File: src/rtl/rs_degree_pkg.sv
// Shared node record and width helpers for the RS polynomial degree pipeline.
// Optional macro RS_DEGREE_LEAD_EN adds the leading-coefficient field to every node.
package rs_degree_pkg;

    localparam int MAX_NUM_COEF = 64;
    localparam int MAX_DEG_W    = 6;
    localparam int MAX_SYM_W    = 32;

    function automatic int deg_width(input int num_coef);
        return $clog2(num_coef);
    endfunction

    // The merge tree is a full binary tree, so the leaf row is padded to a power of two
    function automatic int pad_width(input int num_coef);
        return 1 << deg_width(num_coef);
    endfunction

    typedef struct packed {
        logic                 nz;
        logic [MAX_DEG_W-1:0] idx;
`ifdef RS_DEGREE_LEAD_EN
        logic [MAX_SYM_W-1:0] lead;
`endif
    } node_t;

endpackage

File: src/rtl/rs_degree_merge.sv
// Combinational merge of two degree-tree nodes; the higher-index nonzero node wins.
// Node contents depend on RS_DEGREE_LEAD_EN through rs_degree_pkg::node_t.
module rs_degree_merge
    import rs_degree_pkg::*;
(
    input  node_t lo,
    input  node_t hi,
    output node_t merged
);

    always_comb begin
        merged    = hi.nz ? hi : lo;
        merged.nz = lo.nz | hi.nz;
    end

endmodule

File: src/rtl/rs_degree_pipe.sv
// Pipelined degree evaluator: stage 0 registers the vector, then one registered merge level per index bit.
// Define RS_DEGREE_LEAD_EN to also return the leading coefficient on out_lead.
module rs_degree_pipe
    import rs_degree_pkg::*;
#(
    parameter  int NUM_COEF = 9,
    parameter  int SYM_W    = 8,
    parameter  int TAG_W    = 4,
    localparam int DEG_W    = deg_width(NUM_COEF)
) (
    input  logic                      clk,
    input  logic                      reset,
    input  logic                      in_valid,
    output logic                      in_ready,
    input  logic [NUM_COEF*SYM_W-1:0] in_coef,
    input  logic [TAG_W-1:0]          in_tag,
    output logic                      out_valid,
    input  logic                      out_ready,
    output logic [DEG_W-1:0]          out_degree,
    output logic                      out_zero,
`ifdef RS_DEGREE_LEAD_EN
    output logic [SYM_W-1:0]          out_lead,
`endif
    output logic [TAG_W-1:0]          out_tag
);

    localparam int P     = pad_width(NUM_COEF);
    localparam int NODES = P - 1;

    if (NUM_COEF < 2 || NUM_COEF > MAX_NUM_COEF) begin : g_bad_num_coef
        $error("rs_degree_pipe: NUM_COEF must lie in 2..64");
    end
    if (SYM_W < 1 || SYM_W > MAX_SYM_W) begin : g_bad_sym_w
        $error("rs_degree_pipe: SYM_W must lie in 1..32");
    end
    if (TAG_W < 1) begin : g_bad_tag_w
        $error("rs_degree_pipe: TAG_W must be at least 1");
    end

    function automatic node_t make_leaf(input logic [SYM_W-1:0] c, input int i);
        node_t n;
        n     = '0;
        n.nz  = |c;
        n.idx = MAX_DEG_W'(i);
`ifdef RS_DEGREE_LEAD_EN
        n.lead = MAX_SYM_W'(c);
`endif
        return n;
    endfunction

    logic                      stall;
    logic [DEG_W:0]            vld_q;
    logic [TAG_W-1:0]          tag_q  [0:DEG_W];
    logic [NUM_COEF*SYM_W-1:0] coef_q;
    node_t                     node_q [0:NODES-1];
    node_t                     node_d [0:NODES-1];
    node_t                     tree   [0:2*P-2];
    node_t                     root;

    // Heap layout: entries below NODES are registered merge results, the rest are leaves from stage 0
    for (genvar h = 0; h < 2*P-1; h++) begin : g_tree
        if (h < NODES) begin : g_reg
            assign tree[h] = node_q[h];
        end else if (h - NODES < NUM_COEF) begin : g_leaf
            assign tree[h] = make_leaf(coef_q[(h-NODES)*SYM_W +: SYM_W], h - NODES);
        end else begin : g_pad
            assign tree[h] = '0;
        end
    end

    for (genvar n = 0; n < NODES; n++) begin : g_merge
        rs_degree_merge u_merge (
            .lo     (tree[2*n+1]),
            .hi     (tree[2*n+2]),
            .merged (node_d[n])
        );
    end

    assign stall    = vld_q[DEG_W] && !out_ready;
    assign in_ready = !stall;

    // Whole pipeline advances together or freezes together; reset beats stall
    always_ff @(posedge clk) begin
        if (reset) begin
            vld_q  <= '0;
            coef_q <= '0;
            for (int l = 0; l <= DEG_W; l++) tag_q[l] <= '0;
            for (int n = 0; n < NODES; n++) node_q[n] <= '0;
        end else if (!stall) begin
            vld_q    <= {vld_q[DEG_W-1:0], in_valid};
            coef_q   <= in_coef;
            tag_q[0] <= in_tag;
            for (int l = 1; l <= DEG_W; l++) tag_q[l] <= tag_q[l-1];
            for (int n = 0; n < NODES; n++) node_q[n] <= node_d[n];
        end
    end

    assign root       = node_q[0];
    assign out_valid  = vld_q[DEG_W];
    assign out_zero   = !root.nz;
    assign out_degree = root.nz ? root.idx[DEG_W-1:0] : '0;
    assign out_tag    = tag_q[DEG_W];
`ifdef RS_DEGREE_LEAD_EN
    assign out_lead   = root.nz ? root.lead[SYM_W-1:0] : '0;
`endif

endmodule

File: config.mk
export PLATFORM = asap7
export DESIGN_NAME = rs_degree_pipe
export DESIGN_NICKNAME = d
export VERILOG_FILES = /design/src/rtl/rs_degree_pkg.sv /design/src/rtl/rs_degree_merge.sv /design/src/rtl/rs_degree_pipe.sv
export SDC_FILE = /design/constraint.sdc
export NUM_CORES = 1
export LEC_CHECK = 0
export ABC_AREA = 1
export BUFFER_PORTS_ARGS = -buffer_cell BUFx2_ASAP7_75t_R
export CAP_MARGIN = 0
export CORE_ASPECT_RATIO = 1.25
export CORE_MARGIN = 2
export CORE_UTILIZATION = 25
export CORNER = TC
export DETAILED_ROUTE_END_ITERATION = 12
export HOLD_SLACK_MARGIN = 10.0
export PLACE_DENSITY_LB_ADDON = 0.1
export SYNTH_ARGS = -nofsm -noshare
export SYNTH_HDL_FRONTEND = slang
export SYNTH_SLANG_ARGS = --single-unit
File: constraint.sdc
# times in ps, capacitances in fF
create_clock -name clk -period 630 [get_ports clk]
set_clock_uncertainty 10 [all_clocks]
set_input_delay 63 -clock clk [delete_from_list [all_inputs] [get_ports clk]]
set_output_delay 63 -clock clk [all_outputs]
set_load 1 [all_outputs]
======== Yosys cells after proc, flatten, opt, wreduce, memory -nomap -nowiden ========
Memory sizes are Yosys's and may differ from the RTL's.
Cells that the tools add are included.
word-level totals
  register bits ........................... 77
  latch bits .............................. 0
  memory bits (writable) .................. 125
  ROM bits ................................ 0
  bits of input ports ..................... 80
  output and inout bits ................... 11
  logic and storage cells ................. 85
  memories ................................ 2
cells by class
  $add $sub $neg .......................... 0
  multipliers ............................. 0
  divide/modulo/power cells ............... 0
  $lt $le $gt $ge ......................... 0
  eq/ne operators ......................... 0
  shift-type cells ........................ 0
  mux-type cells .......................... 37
  bitwise logic cells ..................... 31
  reductions and logical operators ........ 13
memory list
  name    words  width  read ports  clocked after Yosys merged registers in  write ports  line                  source
  node_q  15     7      15          0                                        15           rs_degree_pipe.sv:55  node_t node_q [0:NODES-1];
  tag_q   5      4      5           0                                        5            rs_degree_pipe.sv:53  logic [TAG_W-1:0] tag_q [0:DEG_W];
operator list
  cell                 number
  $mux W7              15
  $reduce_or A8 Y1     9
  $mux W6              7
  $or A1 B1 Y1         31
  $mux W4              6
  $mux W1              9
  $logic_not A1 Y1     3
  $logic_and A1 B1 Y1  1

======== Longest topological paths before layout ========
Gate-level depths: netlist of the first run.
  depth in word-level cells ............... 6
  gate-level depth with buffers ........... 6
  gate-level depth less buffers ........... 5

======== Hierarchy ========
From an unflattened synthesis of the first run, not the netlist that was laid out.
unflattened totals
  cell total of the unflattened synthesis .. 1448
  area, all modules ....................... 188.184 um^2
modules (own cells, without submodules)
  module           instances  cells an instance  area each (um^2)  sequential area each (um^2)
  rs_degree_pipe   1          1133               145.100           58.320
  rs_degree_merge  15         21                 2.872             0.000

======== Least setup slack after synthesis of the first run ========
OpenSTA, ideal clock, no wires.
  path kind ............................... reg2reg
  start point ............................. register vld_q[4]
  end point ............................... register coef_q[2]
  library setup time ...................... 18.2 ps
  arrival time ............................ 185.8 ps
  data required time ...................... 601.8 ps
  slack ................................... 416.0 ps
  stages on the path, launching flop included .. 6
  path buffers ............................ 2
  period minus slack after synthesis ...... 214.0 ps
  path through ............................ DFFHQNx1 -> NOR2x2 -> NOR2x1 -> BUFx3 -> BUFx3 -> AO22x2
on the way
  word-level cells in the longest chain between the ends .. 1
RTL lines
  element                 line                  source
  start, declared         rs_degree_pipe.sv:52  logic [DEG_W:0] vld_q;
  start signal, assigned  rs_degree_pipe.sv:90  vld_q <= {vld_q[DEG_W-1:0], in_valid};
  $logic_and A1 B1 Y1     rs_degree_pipe.sv:79  assign stall = vld_q[DEG_W] && !out_ready;
  end signal, assigned    rs_degree_pipe.sv:91  coef_q <= in_coef;
  end, declared           rs_degree_pipe.sv:54  logic [NUM_COEF*SYM_W-1:0] coef_q;
No other way between the ends.
A chain may end at the register's enable or synchronous reset.

======== Worst setup path in the final report of the first run ========
  start point ............................. register vld_q[4]
  end point ............................... register coef_q[14]
The elaborated chain is that of the path after synthesis.

==> results of run 1 <==
metrics by stage:
step           total power [mW]  setup WS [ps]  hold slack [ps]  utilization [%]  std cells
6_report                  0.623            211             19.0             34.7        893
5_1_grt                   0.640            211             15.6             34.7        893
4_1_cts                   0.628            234            -11.5             34.4        884
3_5_place_dp              0.315            223             42.7             28.4        703
3_3_place_gp              0.315            229             42.8             28.4        703
2_1_floorplan             0.303            416             40.5                -        505
routing by layer:
layer	routed length, um	vias up	track usage, %
M4	91	64	1.74
M7	0	-	0
M2	607	2572	8.52
M1	-	2109	-
M3	730	157	8.72
M5	64	0	1.85
M6	0	0	0
flip-flops by register name, summed over array words and instances, names as in the netlist:
register  flops
node_q       32
tag_q        20
vld_q         5
coef_q       72
cells by family after synthesis:
kind of cell	after synthesis	synth area share [%]
simple gates	99	12.1
flops	129	51.9
buf+inv	143	11.0
compound gates	134	25.0
power by group:
part           switching, mW  internal (mW)  leakage (nW)
Combinational         0.0242         0.0362          40.9
Sequential           0.00968          0.254          29.2
Clock                  0.106          0.193          9.23
Total                  0.140          0.483          79.4
cell type report:
| type | count | area, sq um | share of cell area [%] |
|---|---|---|---|
| Clock buffer | 25 | 5.61 | 5.73 |
| Clock inverter | 7 | 0.598 | 0.610 |
| Inverter | 111 | 4.91 | 5.01 |
| Multi-Input combinational cell | 233 | 26.9 | 27.4 |
| Sequential cell | 129 | 37.6 | 38.4 |
| Tap cell | 138 | 4.02 | 4.10 |
| Timing Repair Buffer | 250 | 18.4 | 18.7 |
tightest hold or removal path: stages:
cell and delay (ps):
BUFx2 15, BUFx2 19, NOR2x2 16, OAI22x1 11
cells in the mapped netlist:
library cell	number
DFFHQNx1	129
INVx1	108
AO22x2	68
NAND2x1	53
NOR2x1	35
AO22x1	33
BUFx2	19
OAI22x1	14
AO21x1	13
BUFx6f	8
AND2x2	6
AOI21x1	5
BUFx3	3
OR3x1	3
BUFx4f	2
INVx2	2
INVx3	1
NAND2x2	1
NOR2x2	1
OAI21x1	1
worst paths after layout:
| path | from | end | slack [ps] |
|---|---|---|---|
| max | vld_q[4] | coef_q[14] | 211 |
| min | out_ready | node_q[0][22] | 19 |
| max reg2reg | vld_q[4] | coef_q[14] | 211 |
| min reg2reg | node_q[0][83] | node_q[0][41] | 39 |
layout by cell type (no fill, tap or decap), drive strengths merged:
master and instances:
AND2 6, AO21 13, AO22 101, AOI21 5
BUF 275, DFFHQN 129, INV 118, NAND2 54
NOR2 36, OAI21 1, OAI22 14, OR3 3
timing repair:
| action | CTS | global route |
|---|---|---|
| setup endpoints to repair | 0 | 0 |
| endpoints found under the hold margin | 81 | 5 |
| resized for setup | 0 | 0 |
| hold buffers | 149 | 9 |
==> impl_metrics.env, run 1 <==
export IMPL_worst_path_buf_inv=2
export IMPL_die_h_um=23.0
export IMPL_critPathKind="register to register"
export IMPL_synth_largest_area_cell="DFFHQNx1"
export IMPL_stdcell_area_sq_um=98.0
export IMPL_ios=91
export IMPL_status="completed"
export IMPL_port_buffers=90
export IMPL_num_vias=4902
export IMPL_num_antenna_cells=0
export IMPL_peakVddDrop_uv=1930
export IMPL_hold_depth=4
export IMPL_power_leakage_nw=79.4
export IMPL_drc=0
export IMPL_cts_htree_levels=4
export IMPL_synth_distinct_cells=20
export IMPL_drt_pass1_iter_count=2
export IMPL_fin_setup_tns_ps=0
export IMPL_cp_top_family="buffers and inverters"
export IMPL_nets=822
export IMPL_maxSlewViolCount=0
export IMPL_start_util_pct=25.6
export IMPL_seq_area_frac_synth_pct=51.9
export IMPL_wl_per_cell_um=1.67
export IMPL_ant_nets=0
export IMPL_final_layout_size_suffix_gt1_share_pct=47.8
export IMPL_ys_ff_latch=129
export IMPL_worstPathMaxFanout=68
export IMPL_die_area_sq_um=443
export IMPL_grt_max_degree=110
export IMPL_clk_latency_ps=85
export IMPL_drt_iter0_drc=56
export IMPL_via_per_inst=5.49
export IMPL_clockBufferDepth=2
export IMPL_fill_cells=1331
export IMPL_grt_overflow_total=0
export IMPL_rsz0062_at_grt="false"
export IMPL_ys_warn_count=2
export IMPL_path_clk_slew_ps=15
export IMPL_worst_path_stages=5
export IMPL_grt_pass1_vias=5005
export IMPL_synth_avg_cell_area_sq_um=0.144
export IMPL_cp_slowest_cell="INVx2"
export IMPL_areaGrowthSynthToFinish_pct=35.3
export IMPL_min_period_ps=419
export IMPL_path_cells="NOR2x2, NAND2x2, INVx2, BUFx6f, AO22x1"
export IMPL_cp_start_kind="register"
export IMPL_relSlewSlack_pct=54.6
export IMPL_hold_violations=0
export IMPL_grt_first_pass_wirelength_mm=2.41
export IMPL_mappedNetlistNets=585
export IMPL_r2r_cells=5
export IMPL_yosysTopAreaCellShare_pct=51.9
export IMPL_postCtsSetupBuffers=0
export IMPL_netlist_area_sq_um=72.5
export IMPL_worstPathRequired_ps=696
export IMPL_min_path_type="input port to register"
export IMPL_worst_pin_slew_ps=145
export IMPL_die_w_um=19.2
export IMPL_dp_hpwl_um=992
export IMPL_fmax_mhz=2390
export IMPL_core_sq_um=283
export IMPL_row_count=69
export IMPL_power_density_nw_per_um2=6350
export IMPL_cts_tree="done"
export IMPL_place_gp_congestion=0.517
export IMPL_groute_usage_overall_pct=4.28
export IMPL_drv_cap=0
export IMPL_crit_arrival_ps=484
export IMPL_worst_setup_path_end_kind="register"
export IMPL_cts_sinks=129
export IMPL_slowest_delay_ps=90
export IMPL_yosys_top_cells_area="DFFHQNx1 52%, AO22x2 14%, INVx1 6.5%"
export IMPL_placed_area_sq_um=80.3
export IMPL_drt_total_wl_mm=1.49
export IMPL_fin_crit_sh_pct=66.5
export IMPL_cts_root_buf="BUFx4"
export IMPL_setup_viol=0
export IMPL_numCtsBuffers=17
export IMPL_synthCells=505
Power figures use the tool's default switching activity.
==> run 2, diff against run 1 <==
Clock period 630 ps to 400 ps, I/O delays scaled along.
==> run 2 against run 1 <==
Wire length increased by 3.2%. Largest power group unchanged. Sequential share of layout area decreased by 2.3 points. Sequential power increased by 57%. Combinational power increased by 79%. Die area unchanged. Highest routed layer unchanged. Fmax increased by 37%. First-iteration DRC count increased by 29%. Total power increased by 61%. Setup slack got worse by 120 ps.
==> impl_metrics.env, run 2 (synthesized netlist as in run 1, its figures left out) <==
export IMPL_status="completed"
export IMPL_grt_pass1_vias=4985
export IMPL_cp_start_kind="register"
export IMPL_grt_overflow_total=0
export IMPL_largestRegisters="coef_q: 72 flops, node_q: 32 flops, tag_q: 20 flops"
export IMPL_via_per_inst=5.30
export IMPL_largest_reg_flops=72
export IMPL_place_gp_congestion=0.515
export IMPL_worst_setup_path_end_kind="register"
export IMPL_start_util_pct=25.6
export IMPL_r2r_cells=6
export IMPL_cts_root_buf="BUFx4"
export IMPL_min_period_ps=305
export IMPL_die_h_um=23.0
export IMPL_final_layout_size_suffix_gt1_share_pct=52.9
export IMPL_drv_cap=0
export IMPL_core_sq_um=283
export IMPL_drt_iter0_drc=72
export IMPL_stdcell_area_sq_um=104
export IMPL_cts_tree="done"
export IMPL_dp_hpwl_mm=1.01
export IMPL_grt_first_pass_wirelength_mm=2.43
export IMPL_layout_common_cells="328 x BUFx2, 129 x DFFHQNx1, 108 x INVx1"
export IMPL_ios=91
export IMPL_drc=0
export IMPL_row_count=69
export IMPL_fill_cells=1389
export IMPL_min_path_type="input port to register"
export IMPL_groute_usage_overall_pct=4.29
export IMPL_fin_crit_sh_pct=76.2
export IMPL_slowest_delay_ps=62
export IMPL_fmax_mhz=3280
export IMPL_num_antenna_cells=0
export IMPL_numCtsBuffers=17
export IMPL_setup_viol=0
export IMPL_die_area_sq_um=443
export IMPL_cts_resized=0
export IMPL_peakVddDrop_uv=3180
export IMPL_drt_pass1_iter_count=2
export IMPL_rsz0062_at_grt="false"
export IMPL_port_buffers=90
export IMPL_cp_slowest_cell="DFFHQNx1"
export IMPL_clk_latency_ps=84
export IMPL_worst_pin_slew_ps=118
export IMPL_path_cells="NOR2x2, NAND2x2, INVx2, BUFx10, AO22x1, BUFx2"
export IMPL_top_register="coef_q"
export IMPL_num_vias=5164
export IMPL_path_clk_slew_ps=15
export IMPL_final_common_cell="BUFx2"
export IMPL_power_leakage_nw=86.8
export IMPL_regArea_sq_um=37.6
export IMPL_cts_sinks=129
export IMPL_clockBufferDepth=2
export IMPL_worstPathRequired_ps=467
export IMPL_nets=903
export IMPL_critPathKind="register to register"
export IMPL_hold_violations=0
export IMPL_worst_path_stages=6
export IMPL_power_density_nw_per_um2=9640
export IMPL_ant_nets=0
export IMPL_wl_per_cell_um=1.58
export IMPL_total_power_mw=1.00
export IMPL_fin_setup_tns_ps=0
export IMPL_grt_max_degree=81
export IMPL_maxSlewViolCount=0
export IMPL_multi_input_area_sq_um=26.9
export IMPL_drt_total_wl_mm=1.54
export IMPL_cp_top_family="buffers and inverters"
export IMPL_cts_htree_levels=4
export IMPL_relSlewSlack_pct=63.0
export IMPL_hold_depth=5
export IMPL_worstPathMaxFanout=80
export IMPL_areaGrowthSynthToFinish_pct=43.8
export IMPL_die_w_um=19.2
export IMPL_worst_path_buf_inv=3
export IMPL_placed_area_sq_um=80.5
export IMPL_crit_arrival_ps=372
[run 2: final timing paths]
kind | startpoint | slack (ps) | endpoint
max reg2reg | vld_q[4] | 95 | coef_q[18]
max | vld_q[4] | 95 | coef_q[18]
min reg2reg | node_q[0][21] | 42 | node_q[0][21]
min | reset | 15 | node_q[0][22]
[run 2: metal layers]
metal,routed length [um],share of wire [%],track usage [%]
M5,66,4.3,1.85
M7,0,0,0
M6,0,0,0
M2,637,41,8.75
M4,91,5.9,1.85
M3,746,48,8.51
[run 2: what timing repair did]
action | 4_1_cts | 5_1_grt
hold endpoints to repair | 84 | 32
endpoints found under the setup margin | 0 | 0
setup buffers | 0 | 0
hold buffers | 150 | 87
[run 2: cell type report]
cell class / instances / share of cell area (%)
sequential: 129 / 36.1
multi-input combinational: 233 / 25.8
timing repair buffer: 331 / 23.4
clock buffer: 26 / 5.60
inverter: 111 / 4.72
tap: 138 / 3.86
clock inverter: 6 / 0.532
[run 2: tightest hold or removal path: cells and delay by family]
family / cells / cell delay (ps)
AO/OA/AOI/OAI: 1 / 8
buffers and inverters: 3 / 55
AND/OR/NAND/NOR: 1 / 18
[run 2: through the flow]
step                      instances  hold slack (ps)  setup WS, ps  utilization [%]
final                           974             15.3          95.1             36.9
after global placement          705             42.8           121             28.5
after global routing            974             11.1          80.0             36.9
after CTS                       887            -35.3           101             34.6
after detailed placement        705             42.4           114             28.5
after floorplan                 505             24.7           186                -
[run 2: where the power goes]
group | internal [mW] | switching [mW] | leakage (nW) | total [mW]
Sequential | 0.400 | 0.0152 | 29.2 | 0.415
Clock | 0.314 | 0.167 | 9.52 | 0.481
Combinational | 0.0669 | 0.0409 | 48.1 | 0.108
==> run 3, diff against run 2 <==
Settings changed: ABC_AREA 1 to 0.
Clock period 400 ps to 280 ps, I/O delays scaled along.
==> run 3 against run 2 <==
Sequential share of layout area grew 0.27 points. Synthesized cell count down 3.0%. Non-clock buffer count stayed put. First-iteration DRC count is 100% higher. Critical endpoint is now in_ready.
==> impl_metrics.env, run 3 <==
export IMPL_cts_root_buf="BUFx4"
export IMPL_numCtsBuffers=17
export IMPL_num_vias=5518
export IMPL_wl_m4_um=89
export IMPL_synth_common_cells="129 x DFFHQNx1, 101 x OA211x2, 97 x NAND2x1, 40 x BUFx2, 28 x INVx1"
export IMPL_core_sq_um=282
export IMPL_synth_distinct_cells=22
export IMPL_m3_wirelength_um=777
export IMPL_die_w_um=19.2
export IMPL_wl_m2_um=663
export IMPL_fin_setup_tns_ps=0
export IMPL_drt_total_wl_mm=1.60
export IMPL_start_util_pct=25.6
export IMPL_grt_pass1_vias=5195
export IMPL_grt_overflow_total=0
export IMPL_setup_viol=0
export IMPL_place_gp_congestion=0.515
export IMPL_critPathKind="register to output port"
export IMPL_min_path_type="input port to register"
export IMPL_ant_nets=0
export IMPL_post_route_util_pct=36.7
export IMPL_wl_per_cell_um=1.70
export IMPL_clk_latency_ps=84
export IMPL_synth_largest_area_cell="DFFHQNx1"
export IMPL_fill_cells=1412
export IMPL_num_antenna_cells=0
export IMPL_rsz0062_at_grt="false"
export IMPL_crit_arrival_ps=226
export IMPL_ys_warn_count=2
export IMPL_ys_ff_latch=129
export IMPL_row_count=69
export IMPL_path_clk_slew_ps=14
export IMPL_worst_pin_slew_ps=150
export IMPL_yosys_top_cells_area="DFFHQNx1 52%, OA211x2 16%, NAND2x1 12%"
export IMPL_seq_area_frac_synth_pct=52.2
export IMPL_hold_violations=0
export IMPL_dp_hpwl_mm=1.04
export IMPL_synth_avg_cell_area_sq_um=0.147
export IMPL_worst_setup_path_end_kind="output port"
export IMPL_status="completed"
export IMPL_cts_htree_levels=4
export IMPL_groute_usage_overall_pct=4.47
export IMPL_die_h_um=23.0
export IMPL_mappedNetlistNets=570
export IMPL_via_per_inst=5.84
export IMPL_async_reset_ff_share_pct=0
export IMPL_synthCells=490
export IMPL_fmax_mhz=3790
export IMPL_relSlewSlack_pct=53.2
export IMPL_min_period_ps=264
export IMPL_cp_start_kind="register"
export IMPL_worstPathRequired_ps=242
export IMPL_synthFlopType="DFFHQNx1"
export IMPL_cts_sinks=129
export IMPL_layout_common_cells="324 x BUFx2, 129 x DFFHQNx1, 101 x OA211x2"
export IMPL_drt_pass1_iter_count=2
export IMPL_nets=874
export IMPL_grt_max_degree=76
export IMPL_final_layout_size_suffix_gt1_share_pct=60.1
export IMPL_synthMostInstantiatedCell="DFFHQNx1"
export IMPL_fin_crit_sh_pct=94.2
export IMPL_largestRegisters="coef_q: 72 flops, node_q: 32 flops, tag_q: 20 flops"
export IMPL_top_register="coef_q"
export IMPL_drc=0
export IMPL_maxSlewViolCount=0
export IMPL_power_leakage_nw=93.1
export IMPL_post_place_cells=680
export IMPL_clockBufferDepth=2
export IMPL_port_buffers=90
export IMPL_areaGrowthSynthToFinish_pct=43.5
export IMPL_power_density_nw_per_um2=13400
export IMPL_grt_first_pass_wirelength_mm=2.55
export IMPL_worstPathMaxFanout=13
export IMPL_cts_tree="done"
export IMPL_netlist_area_sq_um=72.1
export IMPL_drv_cap=0
export IMPL_drt_iter0_drc=146
export IMPL_final_common_cell="BUFx2"
export IMPL_yosysTopAreaCellShare_pct=52.2
export IMPL_die_area_sq_um=441
export IMPL_stdcell_count=945
export IMPL_ios=91
export IMPL_largest_reg_flops=72
export IMPL_peakVddDrop_uv=4400
-- run 3: changes by cell type in the layout (fill, tap and decap cells not counted), moves of 9 or more --
cell	before	now
AND5x1	0	10
AO22x1	33	0
AO22x2	68	0
INVx1	108	27
NAND2x1	53	97
NOR2x1	35	12
OA211x2	0	101
OA21x2	0	9
-- run 3: layout make-up --
type | instances | area, sq um | area share [%]
flip-flops and latches | 129 | 37.6 | 36.4
clock buffers | 28 | 5.54 | 5.36
well taps | 138 | 4.02 | 3.89
repair buffers | 331 | 24.9 | 24.1
multi-input cells | 286 | 29.7 | 28.7
inverters | 29 | 1.34 | 1.30
clock inverters | 4 | 0.292 | 0.282
-- run 3: metrics by stage --
step	power [mW]	hold slack, ps	instance area [sq um]	setup WS (ps)
after floorplan	0.686	36.3	72.1	60.0
after detailed placement	0.714	41.8	80.6	37.1
after global routing	1.43	10.4	103	1.54
after CTS	1.38	-36.9	97.0	4.32
after global placement	0.713	41.6	80.6	38.0
final	1.39	12.8	103	16.1
-- run 3: path summary, 6_finish.rpt --
check           startpoint  slack (ps)  cells after the start       endpoint
max               vld_q[4]          16                      3       in_ready
min                  reset          13                      5  node_q[0][27]
max reg2reg       vld_q[4]          27                      5     coef_q[28]
min reg2reg  node_q[0][56]          41                      1  node_q[0][56]
-- run 3: what timing repair did --
item / in CTS / in global routing
gates resized for setup: 1 / 2
pin swaps: 1 / 1
endpoints found under the setup margin: 1 / 1
hold endpoints to repair: 92 / 31
setup buffers: 1 / 0
hold buffers: 145 / 88
-- run 3: worst max-delay path: stages (launching register included) --
cell	delay, ps
DFFHQNx1	61
NOR2x2	30
INVx5	24
BUFx2	25
-- run 3: cell families (layout without fill, tap and decap cells) --
family | after synthesis | in the layout | synth area share, %
buffers and inverters | 75 | 392 | 6.55
and+or+nand+nor | 149 | 149 | 18.7
DFF | 129 | 129 | 52.2
AOI/OAI and AO/OA | 137 | 137 | 22.5
-- run 3: power by group --
part	leakage, nW	internal (mW)	switching, mW
Combinational	55.3	0.102	0.0518
Sequential	29.2	0.576	0.0236
Clock	8.54	0.410	0.221
-- run 3: per-layer routing --
| metal | up-vias | share of wire [%] | global-route usage (%) |
|---|---|---|---|
| M1 | 2325 | - | - |
| M2 | 2958 | 41 | 8.96 |
| M3 | 170 | 48 | 9.01 |
| M4 | 65 | 5.5 | 1.96 |
| M5 | 0 | 4.6 | 1.87 |
| M6 | 0 | 0 | 0 |
| M7 | - | 0 | 0 |
